**src/rtl/ser2par_pkg.sv**
```systemverilog
// Shared defaults and helpers for the ser2par serial-to-parallel collector.
// Widths here match the par2ser transmit side so the two can be paired directly.
package ser2par_pkg;

    localparam int unsigned DEFAULT_DWIDTH  = 16;
    localparam int unsigned DEFAULT_DDWIDTH = 32;

    // Number of serial words that make up one parallel word.
    function automatic int unsigned ratio(input int unsigned dw, input int unsigned ddw);
        return ddw / dw;
    endfunction

endpackage

```
**src/rtl/ser2par_hs_out_slot.sv**
```systemverilog
// Single-entry output register with valid flag on a req/ack port.
// A load always wins over a simultaneous ack, so a reload keeps valid asserted.
module ser2par_hs_out_slot #(
    parameter int unsigned WIDTH = 32
) (
    input  logic             clk,
    input  logic             rst,
    input  logic             load,
    input  logic [0:WIDTH-1] load_data,
    input  logic             ack,
    output logic             valid,
    output logic [0:WIDTH-1] data
);

    logic             valid_q, valid_d;
    logic [0:WIDTH-1] data_q, data_d;

    always_comb begin
        valid_d = valid_q;
        data_d  = data_q;
        if (load) begin
            valid_d = 1'b1;
            data_d  = load_data;
        end else if (valid_q && ack) begin
            valid_d = 1'b0;
        end
    end

    always_ff @(posedge clk or negedge rst) begin
        if (!rst) begin
            valid_q <= 1'b0;
            data_q  <= '0;
        end else begin
            valid_q <= valid_d;
            data_q  <= data_d;
        end
    end

    assign valid = valid_q;
    assign data  = data_q;

endmodule

```
**src/rtl/ser2par.sv**
```systemverilog
// Collects RATIO serial words into one parallel word; a second group may be
// assembled while the previous one waits in the output slot.
module ser2par
    import ser2par_pkg::*;
#(
    parameter int unsigned DWIDTH  = DEFAULT_DWIDTH,
    parameter int unsigned DDWIDTH = DEFAULT_DDWIDTH
) (
    input  logic               clk,
    input  logic               rst,
    output logic               req_in,
    input  logic               ack_in,
    input  logic [0:DWIDTH-1]  data_in,
    output logic               req_out,
    input  logic               ack_out,
    output logic [0:DDWIDTH-1] data_out
);

    localparam int unsigned   RATIO    = ratio(DWIDTH, DDWIDTH);
    localparam int unsigned   CW       = $clog2(RATIO + 1);
    localparam logic [CW-1:0] CNT_FULL = CW'(RATIO);
    localparam logic [CW-1:0] CNT_LAST = CW'(RATIO - 1);

    logic [CW-1:0]      cnt_q, cnt_d;
    logic               req_in_q, req_in_d;
    logic [0:DWIDTH-1]  asm_q [RATIO];
    logic               asm_we;
    logic               in_fire, out_fire, slot_free;
    logic               load;
    logic [0:DDWIDTH-1] load_data;

    assign in_fire   = req_in_q & ack_in;
    assign out_fire  = req_out & ack_out;
    assign slot_free = ~req_out | out_fire;

    always_comb begin
        cnt_d  = cnt_q;
        asm_we = 1'b0;
        load   = 1'b0;
        if (in_fire) begin
            if (cnt_q != CNT_LAST) begin
                asm_we = 1'b1;
                cnt_d  = cnt_q + 1'b1;
            end else if (slot_free) begin
                load  = 1'b1;
                cnt_d = '0;
            end else begin
                // Slot still occupied: park the full group until it drains.
                asm_we = 1'b1;
                cnt_d  = CNT_FULL;
            end
        end else if (cnt_q == CNT_FULL && slot_free) begin
            load  = 1'b1;
            cnt_d = '0;
        end
        req_in_d = (cnt_d < CNT_FULL);
    end

    // The incoming word bypasses the buffer when it completes a group directly.
    always_comb begin
        load_data = '0;
        for (int k = 0; k < RATIO; k++) begin
            if (in_fire && cnt_q == CW'(k)) begin
                load_data[k*DWIDTH +: DWIDTH] = data_in;
            end else begin
                load_data[k*DWIDTH +: DWIDTH] = asm_q[k];
            end
        end
    end

    always_ff @(posedge clk or negedge rst) begin
        if (!rst) begin
            cnt_q    <= '0;
            req_in_q <= 1'b0;
            for (int k = 0; k < RATIO; k++) begin
                asm_q[k] <= '0;
            end
        end else begin
            cnt_q    <= cnt_d;
            req_in_q <= req_in_d;
            for (int k = 0; k < RATIO; k++) begin
                if (asm_we && cnt_q == CW'(k)) begin
                    asm_q[k] <= data_in;
                end
            end
        end
    end

    assign req_in = req_in_q;

    ser2par_hs_out_slot #(
        .WIDTH(DDWIDTH)
    ) u_out_slot (
        .clk      (clk),
        .rst      (rst),
        .load     (load),
        .load_data(load_data),
        .ack      (ack_out),
        .valid    (req_out),
        .data     (data_out)
    );

endmodule
```
**config.mk**
```make
export PLATFORM = ihp-sg13g2
export DESIGN_NAME = ser2par
export DESIGN_NICKNAME = d
export VERILOG_FILES = /design/src/rtl/ser2par_pkg.sv /design/src/rtl/ser2par_hs_out_slot.sv /design/src/rtl/ser2par.sv
export SDC_FILE = /design/constraint.sdc
export NUM_CORES = 1
export LEC_CHECK = 0
export BUFFER_PORTS_ARGS = -buffer_cell sg13g2_buf_2
export CAP_MARGIN = 20
export CORE_MARGIN = 24
export CORE_UTILIZATION = 46
export CTS_BUF_LIST = sg13g2_buf_16
export DETAILED_ROUTE_END_ITERATION = 10
export PLACE_DENSITY_LB_ADDON = 0.2
export SETUP_SLACK_MARGIN = 0.15
export SLEW_MARGIN = 20
export SYNTH_ARGS = -nofsm -noshare
export SYNTH_HDL_FRONTEND = slang
export SYNTH_SLANG_ARGS = --single-unit
```
**constraint.sdc**
```tcl
create_clock -name clk -period 1.4 [get_ports clk]
set_input_delay 0.21 -clock clk [delete_from_list [all_inputs] [get_ports clk]]
set_output_delay 0.21 -clock clk [all_outputs]
set_load 0.05 [all_outputs]
```
Word level (Yosys, flattened, before mapping)

Cells that the tools add are included.

Register bits: 68
Logic and storage cells: 38
Bits of input ports: 20
Output and inout bits: 34

Eq/ne operators: 3
Reduce and logical (&&, ||, !) cells: 8
Bitwise logic cells: 4
$add $sub $neg: 1
Mux-type cells: 15
$lt $le $gt $ge: 1

Operators with widths:

| cell                  | number |
|---|---|
| $mux W16              | 2 |
| $mux W1               | 9 |
| $mux W2               | 4 |
| $logic_and A1 B1 Y1   | 6 |
| $add A2 B1 Y2 const B | 1 |
| $and A1 B1 Y1         | 2 |
| $eq A2 B1 Y1 const B  | 1 |
| $eq A2 B2 Y1 const B  | 1 |
| $logic_not A2 Y1      | 1 |
| $lt A2 B2 Y1 const B  | 1 |
| $ne A2 B1 Y1 const B  | 1 |
| $reduce_bool A2 Y1    | 1 |
| $not A1 Y1            | 1 |
| $or A1 B1 Y1          | 1 |

Logic depth before layout (Yosys ltp)

Gate-level depths: netlist (run 1).

Depth after elaboration: 6
Gate-level depth with buffers: 6
Mapped depth without buffers: 4

Cells and area by module

A second synthesis (run 1) with hierarchy kept.

Cell total of the unflattened synthesis: 177
Area, all modules: 5328.9 um^2

Modules (own cells, without submodules):

| module              | instances | cells each | seq. area each (um^2) | area each (um^2) |
|---|---|---|---|---|
| ser2par             | 1         | 106        | 1714.6                | 2926.6 |
| ser2par_hs_out_slot | 1         | 71         | 1616.6                | 2402.3 |

Least setup slack after synthesis (run 1)

No wires, ideal clock.

Kind: register -> register
From: register req_in_q, in the netlist req_in
To: register u_out_slot.data_q, in the netlist u_out_slot.data[16]
Stages on the path, launching flop included: 6
Required time: 1277 ps
Data arrival time: 1087 ps
Period minus slack after synthesis: 1211 ps
Library setup time: 123 ps
Buffers on the path: 1
Slack: 189 ps
Cell sequence: dfrbpq_1 -> nand2_2 -> nor2_2 -> buf_4 -> mux2_1 -> mux2_1

Longest elaborated chain between the ends: 3

Ends and longest elaborated chain:

| item                   | line                      | text |
|---|---|---|
| from (decl)            | ser2par.sv:25             | `logic req_in_q, req_in_d;` |
| from (signal assigned) | ser2par.sv:80             | `req_in_q <= req_in_d;` |
| $and A1 B1 Y1 (*)      | ser2par.sv:32             | `assign in_fire = req_in_q & ack_in;` |
| $logic_and A1 B1 Y1    | ser2par.sv:63             | `if (in_fire && cnt_q == CW'(k)) begin` |
| $mux W16               | ser2par.sv:63             |  |
| to (signal assigned)   | ser2par_hs_out_slot.sv:35 | `data_q <= data_d;` |
| to (decl)              | ser2par_hs_out_slot.sv:16 | `logic [0:WIDTH-1] data_q, data_d;` |

Mark *: on every way between the ends. The rest lies on a longest branch, timed or not.
A chain may end at the register's enable or synchronous reset.

Worst setup path in the final report (run 1)

From: register cnt_q[1]
To: register u_out_slot.data_q, in the netlist u_out_slot.data[10]

Longest elaborated chain between the ends: 4

Ends and longest elaborated chain:

| item                   | line          | text |
|---|---|---|
| from (decl)            | ser2par.sv:24 | `logic [CW-1:0] cnt_q, cnt_d;` |
| from (signal assigned) | ser2par.sv:79 | `cnt_q <= cnt_d;` |
| $eq A2 B2 Y1           | ser2par.sv:52 | `end else if (cnt_q == CNT_FULL && slot_free) begin` |
| $logic_and A1 B1 Y1    | ser2par.sv:52 |  |
| $mux W1                | ser2par.sv:52 |  |
| $mux W1                | ser2par.sv:40 | `if (in_fire) begin` |

Parallel ways exist; a longest one is shown, timed or not.

==> results.cfg, run 1 <==
[logic_synthesis]
synth_comb_area_leader = multiplexers
ys_types = 17
avgSynthCellArea_um2 = 29.6
synth.area.mux_share = 0.285
yosysSeqAreaShare = 0.646
yosys-top-cells-area = dfrbpq_1 (65%), mux2_1 (29%), buf_8 (1.8%)
yosys_warnings = 1
syn_area_um2 = 5150
synth_xor_xnor_area_share = 0.00282
synth_top_area_frac = 0.646
synth_compound_area_frac = 0.00352
synthSimpleGateAreaFrac = 0.0296
netlist_instances = 174
yosys.area.top_type = dfrbpq_1
synth_top_flop_cell = dfrbpq_1
yosysMostFrequentCell = mux2_1
syn_nets = 194
synthTopCellsByCount = mux2_1 (81), dfrbpq_1 (68), buf_8 (4)
synth-seq-cells = 68

[setup_path]
arrival_ps = 1230
crit_path_end_kind = register
critPathKind = reg -> reg
critical_path.max_fanout = 6
worst-r2r-cell-count = 5
crit_required_ps = 1490
cp-start-kind = register

[detailed_routing]
wirelength_mm = 8.26
drt_iter0_drc = 61
vias = 1611
post_drt_wl_per_cell_um = 30.4
via_per_inst = 5.92
ant_nets = 0
firstDrtPassIters = 3
drc = 0

[floorplanning]
die_area_um2 = 23700
ios = 54
taps = 0
design.core.area_um2 = 10800
num_rows = 27
initial_utilization = 0.478
die_w_um = 154
fp.dieH_um = 154

[power_and_ir_drop]
ir_drop_uv = 7310
leakage_nw = 326
p_total_mw = 9.49
power_density_nw_per_um2 = 1450

[grt]
antenna_found_initial = 0
first_global_vias = 1900
busiest_layer = Metal2
grt_max_degree = 17
grt.total_usage = 0.0501
grtUsagemetal3 = 0.0883
grt_use_metal2 = 0.115
grt_util_metal4 = 0
grt_pass1_wl_mm = 12.8
grt-ovfl-total = 0

[placed_design]
place_ws_ps = 196
io_buffers = 53
routabilityCongestion = 0.508
dp_hpwl_mm = 6.25

[timing]
finalHoldViolCount = 0
min_period_ps = 1140
post-route-period-util = 0.818
worst_slack_ps = 255
skew_ps = 3.29
timing.hold.ws_ps = 200
finalSetupViolations = 0
relSlewSlack = 0.898
fmax_mhz = 873
tightest_slew_ps = 256
rsz0062_at_grt = no
slew_viol_final = 0
drv_fanout = 1
setup_tns_ps = 0

[clocking]
clock_sinks = 68
ctsRootBufferMaster = buf_16
cts_setup_buffers = 0
cts_buffer_depth = 2
clkTransAtPathRegs_ps = 20
htree_levels = 4
hold_buffers = 0
insertion_delay_ps = 210
cts_buffers = 17
cts_tree = done
ctsResizeCount = 0

[status]
violations = fanout limit
status = complete, but fails checks

[layout]
area_growth_syn_to_layout_pct = 27.1
seq_area_um2 = 3330
multi_input_area_um2 = 1650
drive_above_1_share = 0.309
layout.nets = 282
antennaDiodeCount = 0
fill_cells = 506

[hold_path]
hold_path_class = in -> async

[run]
cap_violations = 0
[routing by layer]
layer	wire, um	share of wire
Metal2	4140	0.50
Metal3	4090	0.49
Metal5	0	0
Metal4	36	0.0044
[cell type report]
type / instances / area share
clock buffer: 17 / 0.118
timing repair buffer: 76 / 0.111
sequential: 68 / 0.508
clock inverter: 12 / 0.00997
multi-input combinational: 99 / 0.253
[state kept, by name, summed over array words and instances (netlist names)]
register	cells
asm_q	32
u_out_slot.data	32
cnt_q	2
req_in	1
u_out_slot.valid	1
[stage by stage]
| stage | cell area [um^2] | util | cells |
|---|---|---|---|
| after floorplan | 5150 | - | 174 |
| after global placement | 5720 | 0.530 | 243 |
| after detailed placement | 5720 | 0.530 | 243 |
| after CTS | 6550 | 0.608 | 272 |
| after global routing | 6550 | 0.608 | 272 |
| final | 6550 | 0.608 | 272 |
[cell usage in the layout (no fill, tap or decap), types with 2 or more instances in the layout]
| cell type | Yosys | layout |
|---|---|---|
| mux2_1 | 81 | 81 |
| dfrbpq_1 | 68 | 68 |
| buf_2 | 0 | 55 |
| buf_16 | 1 | 17 |
| buf_1 | 0 | 14 |
| inv_1 | 0 | 12 |
| buf_4 | 2 | 4 |
| nand2b_1 | 3 | 3 |
| buf_8 | 4 | 3 |
| nor2b_1 | 2 | 2 |
| o21ai_1 | 2 | 2 |
| nand2_1 | 2 | 2 |
| nor2_2 | 2 | 2 |
[cell families after synthesis]
logic type	Yosys count
XOR/XNOR	1
multiplexers	81
buffers and inverters	7
AND/OR/NAND/NOR	15
flip-flops	68
AO/OA/AOI/OAI	2
[critical path, cell delays in order, from the launching register on]
cell and delay [ps]:
dfrbpq_1 190, nand2b_2 140, mux2_1 150, nor2_2 130, buf_1 210, mux2_1 200
[final timing paths]
kind | from | to | slack [ps]
setup / recovery | cnt_q[1] | u_out_slot.data[10] | 260
hold / removal | rst | u_out_slot.data[24] | 200
setup reg to reg | cnt_q[1] | u_out_slot.data[10] | 260
hold reg to reg | u_out_slot.data[12] | u_out_slot.data[12] | 310
max in group asynchronous | rst | u_out_slot.data[14] | 740
min in group clk | data_in[8] | asm_q[7] | 210
[report_power, final]
part	internal (mW)	switching [mW]	total (mW)
Clock	1.77	0.669	2.44
Sequential	3.98	0.283	4.26
Combinational	1.34	1.44	2.79
Total	7.10	2.40	9.49
Power figures use the tool's default switching activity.
==> inputs of run 2 (changes only) <==
clock period = 1.1 ns   (was 1.4 ns; I/O delays follow)
==> run 2 against run 1 <==
The run still ends with fanout limit unresolved. Register-to-register slack worse by 200 ps. Core utilization rose by 5.3 points. Sequential cell count unchanged. Non-clock buffer count grew 32. Maximum frequency rose by 9.9%. Via count is 7.9% higher. First-iteration DRC count rose by 9.8%. Final cell count up 13%. Critical path type unchanged. Critical endpoint is now u_out_slot.data[11]. Largest power group unchanged.
==> results.cfg, run 2 (same netlist as run 1, synthesis figures left out) <==
[layout]
multi_input_area_um2 = 1660
stdcell_area_um2 = 7120
final_common_cell = mux2_1
drive_above_1_share = 0.355
fin_util = 0.660
layout.nets = 314
fill_cells = 474
seq_area_um2 = 3340
final_cell_mix = mux2_1 (81), dfrbpq_1 (64), buf_2 (62), buf_1 (26), buf_16 (20)
antennaDiodeCount = 0
area_growth_syn_to_layout_pct = 38.1

[power_and_ir_drop]
internal_power_mw = 9.54
power_density_nw_per_um2 = 1790
switching_power_mw = 3.20
leakage_nw = 303
clkPwrFrac = 0.247
seq_power_share = 0.426
ir_drop_uv = 13300
comb_power_share = 0.327
netSwitchingFraction = 0.251

[timing]
timing.hold.ws_ps = 162
relSlewSlack = 0.907
rsz0062_at_grt = yes
tightest_slew_ps = 234
min_period_ps = 1040
drv_fanout = 1
worst_slack_ps = 58.1
skew_ps = 3.19
slew_viol_final = 0
finalSetupViolations = 0
post-route-period-util = 0.947
fmax_mhz = 960
finalHoldViolCount = 0

[setup_path]
critical_path.max_fanout = 7
timing.rr.end = u_out_slot.data[11]
arrival_ps = 1130
crit_path_end_kind = register
r2r_slack_ps = 60
cp-start-kind = register
worstReg2RegStart = cnt_q[1]
critPathKind = reg -> reg
worst-r2r-cell-count = 6
crit_required_ps = 1190

[detailed_routing]
post_drt_wl_per_cell_um = 28.9
drt_iter0_drc = 67
drc = 0
via_per_inst = 5.66
wirelength_mm = 8.86
vias = 1738
ant_nets = 0
firstDrtPassIters = 4

[grt]
grt-ovfl-total = 0
grt_pass1_wl_mm = 13.5
antenna_found_initial = 0
grt.total_usage = 0.0534
grt_max_degree = 17
first_global_vias = 1969

[clocking]
htree_levels = 4
cts_buffers = 17
clock_sinks = 68
cts_tree = done
ctsRootBufferMaster = buf_16
cts_buffer_depth = 2
clkTransAtPathRegs_ps = 20
insertion_delay_ps = 210
hold_buffers = 0

[run]
cap_violations = 0

[placed_design]
dp_hpwl_mm = 6.42
io_buffers = 53
place_ws_ps = -1.25
placed_cell_area_um2 = 5820
routabilityCongestion = 0.517

[hold_path]
whs_path_depth = 2
hold_end = asm_q[9]
min_from = data_in[6]
hold_path_class = in -> reg

[status]
violations = fanout limit
status = complete, but fails checks

[floorplanning]
design.core.area_um2 = 10800
num_rows = 27
ios = 54
initial_utilization = 0.478
die_w_um = 154
fp.dieH_um = 154
die_area_um2 = 23700
taps = 0
[run 2: cell count changes in the layout (fill, tap and decap cells not counted)]
cell and delta:
or3_1 -1, buf_1 +12, dfrbpq_1 -4, buf_2 +7
buf_8 +12, buf_16 +3, inv_1 +3, dfrbpq_2 +4
buf_4 -2, or3_2 +1
[run 2: worst max-delay path by stage]
| stage | from | endpoint | slack [ps] |
|---|---|---|---|
| global route | cnt_q[0] | req_in | -20 |
| CTS | req_in | u_out_slot.data[0] | 60 |
| finish | cnt_q[1] | u_out_slot.data[11] | 60 |
| detailed placement | ack_in | u_out_slot.data[15] | -1 |
| floorplan | req_in | u_out_slot.data[0] | 10 |
| global placement | ack_in | u_out_slot.data[15] | 6 |
[run 2: critical path, stage by stage, from the launching register on]
cell and delay (ps):
dfrbpq_2 180, buf_1 80, buf_1 80, or3_2 220, buf_8 110, mux2_1 140
mux2_1 120
[run 2: repair_timing]
| item | CTS | global route |
|---|---|---|
| gates resized for setup | 20 | 18 |
| pin swaps | 2 | 2 |
| setup buffers | 15 | 7 |
| setup endpoints to repair | 50 | 63 |
[run 2: per-stage QoR]
step	total power, mW	instances	setup TNS [ps]
2_1_floorplan	8.18	174	0
3_3_place_gp	9.09	253	0
3_5_place_dp	9.12	253	-1.25
4_1_cts	12.6	300	0
5_1_grt	13.3	307	-16.6
6_report	12.7	307	0
[run 2: power groups by stage]
| stage | combinational [mW] | clock, mW | sequential, mW |
|---|---|---|---|
| after floorplan | 1.83 | 0 | 6.35 |
| after global placement | 3.65 | 0 | 5.44 |
| after detailed placement | 3.66 | 0 | 5.46 |
| after CTS | 4.02 | 3.18 | 5.44 |
| after global routing | 4.45 | 3.30 | 5.53 |
| final | 4.16 | 3.15 | 5.42 |
[run 2: area by class of cell]
| class | count | area share |
|---|---|---|
| Clock inverter | 15 | 0.0115 |
| Multi-Input combinational cell | 99 | 0.233 |
| Sequential cell | 68 | 0.469 |
| Timing Repair Buffer | 108 | 0.178 |
| Clock buffer | 17 | 0.108 |
[run 2: routing by layer]
metal / up-vias / track usage / wire, um
Metal5: - / 0 / 0
Metal4: 0 / 0 / 165
Metal3: 24 / 0.0864 / 3930
Metal2: 784 / 0.132 / 4770
Metal1: 930 / - / -
==> inputs of run 3 (changes only) <==
clock period = 0.94 ns   (was 1.1 ns; I/O delays follow)
==> run 3 against run 2 <==
The flow finishes with violations (fanout limit, setup timing). Non-clock buffer count is 2 lower. Clock power up 17%. Sequential share of layout area is 0.39 points lower. Core utilization up 0.56 points. Clock-buffer cell count unchanged. Combinational power up 21%. Critical path type unchanged. Highest routed layer unchanged.
==> results.cfg, run 3 (same netlist as run 1, synthesis figures left out) <==
[clocking]
clkTransAtPathRegs_ps = 20
ctsRootBufferMaster = buf_16
htree_levels = 4
clock_sinks = 68
cts_buffers = 17
cts_buffer_depth = 2
insertion_delay_ps = 210
cts_tree = done

[setup_path]
arrival_ps = 1130
critPathKind = reg -> reg
cp-start-kind = register
worst-r2r-cell-count = 6
crit_path_end_kind = register
worstReg2RegStart = cnt_q[1]
r2r_slack_ps = -110
critical_path.max_fanout = 6
crit_required_ps = 1030
timing.rr.end = u_out_slot.data[0]

[layout]
final_cell_mix = mux2_1 (81), dfrbpq_1 (64), buf_2 (52), buf_1 (28), buf_16 (21)
fin_cells = 305
layout.nets = 312
antennaDiodeCount = 0
fill_cells = 471
area_growth_syn_to_layout_pct = 39.2
stdcell_area_um2 = 7180
final_common_cell = mux2_1
drive_above_1_share = 0.344

[floorplanning]
initial_utilization = 0.478
die_area_um2 = 23700
fp.dieH_um = 154
num_rows = 27
taps = 0
design.core.area_um2 = 10800
die_w_um = 154
ios = 54

[timing]
worst_slack_ps = -105
finalSetupViolations = 53
skew_ps = 3.67
post-route-period-util = 1.11
min_period_ps = 1050
finalHoldViolCount = 0
tightest_slew_ps = 216
slew_viol_final = 0
fmax_mhz = 956
drv_fanout = 1
rsz0062_at_grt = yes
relSlewSlack = 0.914

[power_and_ir_drop]
power_density_nw_per_um2 = 2100
leakage_nw = 300
p_total_mw = 15.1
ir_drop_uv = 20000

[grt]
antenna_found_initial = 0
grt_pass1_wl_mm = 13.6
grt-ovfl-total = 0
grt_max_degree = 17
first_global_vias = 1961
grt.total_usage = 0.0541

[placed_design]
placed_cell_area_um2 = 6020
dp.cells = 263
io_buffers = 53
routabilityCongestion = 0.517
dp_hpwl_mm = 6.60

[detailed_routing]
vias = 1727
drc = 0
post_drt_wl_per_cell_um = 29.0
wirelength_mm = 8.84
routed-wl-metal3_mm = 3.74
drt_iter0_drc = 82
ant_nets = 0
route.metal4.wl_um = 160
firstDrtPassIters = 4
via_per_inst = 5.66
drt-metal2-wl_mm = 4.94

[run]
cap_violations = 0

[hold_path]
whs_path_depth = 2
min_from = data_in[14]
hold_path_class = in -> reg
hold_end = asm_q[1]

[status]
status = complete, but fails checks
violations = fanout limit, setup timing
==> run 3: worst max-delay path by stage <==
stage             start             endpoint  slack (ps)  cells past startpoint
6_report       cnt_q[1]   u_out_slot.data[0]        -110                      6
5_1_grt        cnt_q[1]             asm_q[3]        -170                      6
4_1_cts        cnt_q[1]   u_out_slot.data[0]        -100                      6
3_5_place_dp     ack_in  u_out_slot.data[17]        -130                      7
3_3_place_gp     ack_in  u_out_slot.data[18]        -100                      7
2_1_floorplan    req_in   u_out_slot.data[0]        -150                      5
==> run 3: report_power, final <==
group / internal [mW] / switching (mW)
Combinational: 2.69 / 2.33
Clock: 2.65 / 1.04
Sequential: 5.94 / 0.414
==> run 3: worst max-delay path: stages (launching register included) <==
cell and delay [ps]:
dfrbpq_2 180, nand2b_2 130, mux2_1 150, nor2_2 110
buf_8 130, buf_16 80, mux2_1 150
==> run 3: what timing repair did <==
item                       CTS  global route
setup buffers                7             3
hold endpoints to repair     0             0
hold buffers                 0             0
setup endpoints to repair   64            67
resized for setup           14             4
pin swaps                    3             4
==> run 3: metrics by stage <==
stage	setup slack, ps	TNS, ps	utilization	hold WS (ps)
2_1_floorplan	-147	-6240	-	238
3_3_place_gp	-100	-2310	0.558	308
3_5_place_dp	-132	-3710	0.558	309
4_1_cts	-100	-3960	0.659	123
5_1_grt	-172	-7510	0.666	127
6_report	-105	-4160	0.666	138
==> run 3: per-layer routing <==
metal,up-vias,share of wire,GRT usage
Metal1,927,-,-
Metal2,776,0.56,0.137
Metal3,24,0.42,0.0840
Metal4,0,0.018,0.00115
Metal5,-,0,0
==> run 3: cell type report <==
| cell class | count | area [um^2] | area share |
|---|---|---|---|
| multi-input cells | 99 | 1660 | 0.231 |
| clock buffers | 17 | 771 | 0.107 |
| flip-flops and latches | 68 | 3340 | 0.465 |
| clock inverters | 15 | 81.6 | 0.0114 |
| repair buffers | 106 | 1330 | 0.185 |
